[config.mk]
export PLATFORM = ihp-sg13g2
export DESIGN_NAME = gfx_reg_bank
export DESIGN_NICKNAME = d
export VERILOG_FILES = /design/src/rtl/gfx_pkg.sv /design/src/rtl/gfx_coord_clamp.sv /design/src/rtl/gfx_reg_bank.sv
export SDC_FILE = /design/constraint.sdc
export NUM_CORES = 1
export LEC_CHECK = 0
export ABC_CLOCK_PERIOD_IN_PS = 6950
export BUFFER_PORTS_ARGS = -buffer_cell sg13g2_buf_1
export CAP_MARGIN = 20
export CORE_ASPECT_RATIO = 2
export CORE_MARGIN = 30
export CORE_UTILIZATION = 47
export CTS_CLUSTER_SIZE = 7
export DETAILED_ROUTE_END_ITERATION = 8
export PLACE_DENSITY = 0.8
export SKIP_CTS_REPAIR_TIMING = 1
export SLEW_MARGIN = 20
export SYNTH_ARGS = -nofsm -noshare
export SYNTH_HDL_FRONTEND = slang
export SYNTH_HIERARCHICAL = 1
export SYNTH_SLANG_ARGS = --single-unit
[constraint.sdc]
create_clock -name clk -period 6.95 [get_ports clk]
set_input_delay 2.085 -clock clk [delete_from_list [all_inputs] [get_ports clk]]
set_output_delay 2.085 -clock clk [all_outputs]
set_load 0.03 [all_outputs]
[src/rtl/gfx_pkg.sv]
// Shared constants for the graphics register bank: address map, reset values,
// screen limits and the commit FSM encoding.
package gfx_pkg;

  localparam logic [3:0]  CS_GFX     = 4'b0100;
  localparam logic [18:0] LAST_PIXEL = 19'h4AFFF;
  localparam logic [15:0] X_MAX      = 16'd639;
  localparam logic [15:0] Y_MAX      = 16'd479;

  localparam int NUM_REGS = 10;

  localparam logic [3:0] ADDR_P1X    = 4'd0;
  localparam logic [3:0] ADDR_P1Y    = 4'd1;
  localparam logic [3:0] ADDR_P2X    = 4'd2;
  localparam logic [3:0] ADDR_P2Y    = 4'd3;
  localparam logic [3:0] ADDR_BX     = 4'd4;
  localparam logic [3:0] ADDR_BY     = 4'd5;
  localparam logic [3:0] ADDR_BZ     = 4'd6;
  localparam logic [3:0] ADDR_S1     = 4'd7;
  localparam logic [3:0] ADDR_S2     = 4'd8;
  localparam logic [3:0] ADDR_STATE  = 4'd9;
  localparam logic [3:0] ADDR_COMMIT = 4'd10;

  localparam logic [15:0] RST_P1X   = 16'd100;
  localparam logic [15:0] RST_P1Y   = 16'd200;
  localparam logic [15:0] RST_P2X   = 16'd350;
  localparam logic [15:0] RST_P2Y   = 16'd250;
  localparam logic [15:0] RST_BX    = 16'd320;
  localparam logic [15:0] RST_BY    = 16'd240;
  localparam logic [15:0] RST_BZ    = 16'd0;
  localparam logic [15:0] RST_S1    = 16'd0;
  localparam logic [15:0] RST_S2    = 16'd0;
  localparam logic [15:0] RST_STATE = 16'd0;

  typedef enum logic {
    IDLE  = 1'b0,
    ARMED = 1'b1
  } gfx_state_t;

  function automatic logic [15:0] reset_value(input int idx);
    case (idx)
      0:       return RST_P1X;
      1:       return RST_P1Y;
      2:       return RST_P2X;
      3:       return RST_P2Y;
      4:       return RST_BX;
      5:       return RST_BY;
      6:       return RST_BZ;
      7:       return RST_S1;
      8:       return RST_S2;
      default: return RST_STATE;
    endcase
  endfunction

endpackage

[src/rtl/gfx_coord_clamp.sv]
// Unsigned saturating clamp of a coordinate against an upper limit.
module gfx_coord_clamp (
  input  logic [15:0] i_value,
  input  logic [15:0] i_limit,
  output logic [15:0] o_value
);

  assign o_value = (i_value > i_limit) ? i_limit : i_value;

endmodule

[src/rtl/gfx_reg_bank.sv]
// CPU-written shadow registers that are copied to the live outputs atomically
// at the end of a frame, so the renderers never see a half-updated scene.
module gfx_reg_bank
  import gfx_pkg::*;
(
  input  logic        clk,
  input  logic        rst,
  input  logic [3:0]  chipselect,
  input  logic [3:0]  data_address,
  input  logic [15:0] databus,
  input  logic        VGA_ready,
  input  logic [18:0] pixel_address,
  output logic [15:0] paddle_1_x,
  output logic [15:0] paddle_1_y,
  output logic [15:0] paddle_2_x,
  output logic [15:0] paddle_2_y,
  output logic [15:0] ball_x,
  output logic [15:0] ball_y,
  output logic [15:0] ball_z,
  output logic [15:0] player_1_score,
  output logic [15:0] player_2_score,
  output logic [15:0] game_state,
  output logic        commit_pending,
  output logic [15:0] frame_count,
  output logic        addr_err
);

  gfx_state_t  r_state;
  logic        r_commit_pending;
  logic [15:0] r_frame_count;
  logic        r_addr_err;

  logic        w_wr;
  logic        w_frame_end;
  logic        w_commit_wr;
  logic        w_commit;
  logic [15:0] w_x_clamped;
  logic [15:0] w_y_clamped;
  logic [15:0] w_wdata;

  assign w_wr        = (chipselect == CS_GFX);
  assign w_frame_end = VGA_ready && (pixel_address == LAST_PIXEL);
  assign w_commit_wr = w_wr && (data_address == ADDR_COMMIT);
  assign w_commit    = (r_state == ARMED) && w_frame_end;

  gfx_coord_clamp u_clamp_x (
    .i_value (databus),
    .i_limit (X_MAX),
    .o_value (w_x_clamped)
  );

  gfx_coord_clamp u_clamp_y (
    .i_value (databus),
    .i_limit (Y_MAX),
    .o_value (w_y_clamped)
  );

  always_comb begin
    w_wdata = databus;
    case (data_address)
      ADDR_P1X, ADDR_P2X, ADDR_BX: w_wdata = w_x_clamped;
      ADDR_P1Y, ADDR_P2Y, ADDR_BY: w_wdata = w_y_clamped;
      default:                     w_wdata = databus;
    endcase
  end

  // Commit reads the shadow value from before this cycle's write, so a write
  // coinciding with a commit only shows up at the next commit.
  for (genvar gi = 0; gi < NUM_REGS; gi++) begin : g_reg
    logic [15:0] r_shadow;
    logic [15:0] r_live;

    always_ff @(posedge clk) begin
      if (rst) begin
        r_shadow <= reset_value(gi);
        r_live   <= reset_value(gi);
      end else begin
        if (w_commit)
          r_live <= r_shadow;
        if (w_wr && (data_address == 4'(gi)))
          r_shadow <= w_wdata;
      end
    end
  end

  always_ff @(posedge clk) begin
    if (rst) begin
      r_state          <= IDLE;
      r_commit_pending <= 1'b0;
    end else begin
      case (r_state)
        IDLE: begin
          if (w_commit_wr) begin
            r_state          <= ARMED;
            r_commit_pending <= 1'b1;
          end
        end
        ARMED: begin
          if (w_frame_end) begin
            r_state          <= IDLE;
            r_commit_pending <= 1'b0;
          end
        end
        default: begin
          r_state          <= IDLE;
          r_commit_pending <= 1'b0;
        end
      endcase
    end
  end

  always_ff @(posedge clk) begin
    if (rst) begin
      r_frame_count <= 16'd0;
      r_addr_err    <= 1'b0;
    end else begin
      if (w_frame_end)
        r_frame_count <= r_frame_count + 16'd1;
      if (w_wr && (data_address > ADDR_COMMIT))
        r_addr_err <= 1'b1;
    end
  end

  assign paddle_1_x     = g_reg[0].r_live;
  assign paddle_1_y     = g_reg[1].r_live;
  assign paddle_2_x     = g_reg[2].r_live;
  assign paddle_2_y     = g_reg[3].r_live;
  assign ball_x         = g_reg[4].r_live;
  assign ball_y         = g_reg[5].r_live;
  assign ball_z         = g_reg[6].r_live;
  assign player_1_score = g_reg[7].r_live;
  assign player_2_score = g_reg[8].r_live;
  assign game_state     = g_reg[9].r_live;
  assign commit_pending = r_commit_pending;
  assign frame_count    = r_frame_count;
  assign addr_err       = r_addr_err;

endmodule

==> flow_summary_export.csv <==
group,metric,value,unit
run_status,outcome,"complete, no violations",
sta,finalCritPeriodShare,64.87,%
power_and_ir_drop,swShare,15.64,%
job,drv_cap,0,
sta,slew_headroom,80.05,%
die,die-height,418.8,um
power_and_ir_drop,p_leak,1822,nW
synth,ys_types,38,
setup_path,cp.arrival,4.66,ns
setup_path,max_stage_delay,0.35,ns
final_layout,fill_cells,3366,
sta,rsz0062_at_grt,"false",
power_and_ir_drop,clkPwrFrac,41.6,%
sta,finalClockSkew,0.008321,ns
sta,slew_viol_final,0,
sta,worst_pin_slew,0.5003,ns
sta,setup-tns-final,0,ns
final_layout,drive_gt1_share,4.893,%
setup_path,end_kind,"register",
final_layout,fin_nets,2574,
global_routing,grt_max_degree,9,
routing,totalWireLength,67.40,mm
power_and_ir_drop,powerDensity,127.3,nW/um^2
clocking,cts_tree,"built",
synth,post_synth.cell_area_avg,17.17,sq um
die,fp.coreArea,63620,sq um
setup_path,crit_chain,"buf_1 > buf_1 > xor2_1 > nor4_2 > and4_1 > nand4_1 > and4_1 > a21oi_2 > buf_1 > buf_1 > mux2_1 > a21oi_1 > a21oi_1 > buf_1 > nand2_1 > a21oi_1",
routing,viasPerCell,5.528,
routing,dr.pass1.iters,5,
global_routing,antenna_found_initial,0,
routing,drc,0,
sta,setup_viol,0,
global_routing,grt_usage,8.782,%
place,post-place-ws,2.164,ns
global_routing,overflow,0,
die,die_w,239.4,um
power_and_ir_drop,pwr-share-comb,3.7,%
final_layout,layout_commonest_cell,"nand2_1",
power_and_ir_drop,ir_worst_vdd,4283,uV
die,pin_count,224,
clocking,root_buffer,"buf_16",
clocking,clk_latency,0.28,ns
final_layout,fin_area,37410,sq um
final_layout,areaGrowthSynthToFinish,23.68,%
final_layout,n_antenna_cell,0,
die,start_util,47.55,%
synth,syn_inst,1762,
clocking,clockBufferDepth,3,
final_layout,final_cell_mix,"nand2_1 (518), buf_1 (397), tiehi (393)",
clocking,cts_made_buffers,58,
sta,drv_fanout,0,
die,n_tap_cell,0,
power_and_ir_drop,p_switching,0.0007449,W
power_and_ir_drop,p_int,0.004017,W
setup_path,crit_path_frequent_cell,"buf_1",
global_routing,grt_pass1_vias,13930,
setup_path,crit_type,"in2reg",
synth,synth_seq_cells,339,
setup_path,cp.required,7.10,ns
sta,fmax,0.2218,GHz
final_layout,fin_util,58.81,%
routing,dr_total_vias,14010,
routing,wl_per_cell,26.60,um
setup_path,crit_slowest_cell,"a21oi_1",
hold_path,min_path_type,"reg2reg",
place,placed_cell_area,34460,sq um
synth,seq_area_frac_synth,54.90,%
sta,hold_viol,0,
routing,first_iter_violations,828,
setup_path,start_kind,"input pin",
routing,detail-route-antenna-nets,0,
die,dieArea,100300,sq um
sta,fin_crit,4.509,ns
power_and_ir_drop,power_frac_seq,54.8,%
clocking,htree_num_levels,3,
synth,ys_warn_count,5,
global_routing,grt_pass1_wl,102.0,mm
clocking,clock_sinks,339,
place,dp_hpwl,54.05,mm
sta,setup_ws,2.441,ns
place,numPortBuffers,223,
clocking,cts.clk_slew.worst_paths,0.02,ns
setup_path,cp_max_fo,8,
die,rows,94,
synth,synthFlopType,"dfrbpq_1",
synth,syn_area,30250,sq um
place,place_congestion,0.5595,
-- worst paths after layout --
kind / startpoint / end / slack, ns / cells after the start
max reg2reg: r_state / ball_x[13] / 5.01 / 8
min reg2reg: addr_err / addr_err / 0.28 / 2
max: databus[7] / g_reg[8].r_shadow[10] / 2.44 / 16
min: addr_err / addr_err / 0.28 / 2
-- worst max-delay path, delay by kind of cell --
family          cells  cell delay [ns]
mux                 1             0.14
simple gates        5             0.75
compound gates      4             0.62
xor+xnor            1             0.12
buf+inv             5             0.95
-- synthesized netlist by cell type, types with 31 or more instances --
cell      count  area share (%)
or2_1        54             1.6
nand2_2      42             1.5
nor2_1       42             1.0
buf_8        33             2.6
buf_2        40             1.2
dfrbpq_1    339              55
a21oi_1     335              10
nor2b_1      31            0.93
nand2_1     518              12
mux2_1       76             4.6
buf_1        53             1.3
-- final cells by class --
| type | instances | area [sq um] | share of cell area, % |
|---|---|---|---|
| multi-input cells | 1258 | 11570 | 30.92 |
| clock inverters | 1 | 10.89 | 0.02910 |
| repair buffers | 398 | 2890 | 7.725 |
| clock buffers | 65 | 2948 | 7.880 |
| tie cells | 449 | 3259 | 8.710 |
| inverters | 24 | 130.6 | 0.3492 |
| flip-flops and latches | 339 | 16610 | 44.39 |
-- power by group through the flow --
stage | Combinational (W) | Clock (W) | Sequential, W
6_report | 0.000175 | 0.00198 | 0.00261
5_1_grt | 0.000194 | 0.00206 | 0.00261
4_1_cts | 0.000168 | 0.00199 | 0.00261
3_5_place_dp | 0.000167 | 0 | 0.00263
3_3_place_gp | 0.000163 | 0 | 0.00263
2_1_floorplan | 0.000121 | 0 | 0.00263
-- per-layer routing --
metal | wire length, um | vias to the layer above | GRT usage, %
Metal4 | 3002 | 7 | 0.2482
Metal1 | - | 7183 | -
Metal3 | 27970 | 415 | 12.74
Metal2 | 36410 | 6404 | 23.26
Metal5 | 5 | - | 0
-- kinds of logic (layout without fill, tap and decap cells) --
group / Yosys count / in the layout / synth area share, %
xor gates and xnor gates: 24 / 24 / 1.152
other: 2 / 449 / 0.04798
muxes: 76 / 76 / 4.558
and+or+nand+nor: 783 / 783 / 21.07
AOI/OAI and AO/OA: 375 / 375 / 11.46
buffers and inverters: 163 / 488 / 6.813
DFF: 339 / 339 / 54.90
-- stage by stage --
step                hold WS [ns]  total power [W]  instances
finish                    0.2777         0.004764       2534
global route              0.3045         0.004860       2534
CTS                       0.2755         0.004765       2534
detailed placement        0.2785         0.002796       2468
global placement          0.2811         0.002791       2468
floorplan                 0.2777         0.002749       2209
-- registers in the layout, summed over array words and instances (netlist names) --
name	count
r_state	1
ball_x	16
player_2_score	16
ball_z	16
commit_pending	1
paddle_1_y	16
paddle_2_x	16
frame_count	16
paddle_2_y	16
player_1_score	16
addr_err	1
ball_y	16
game_state	16
paddle_1_x	16
g.r_shadow	160
(Power assumes the default switching activity.)
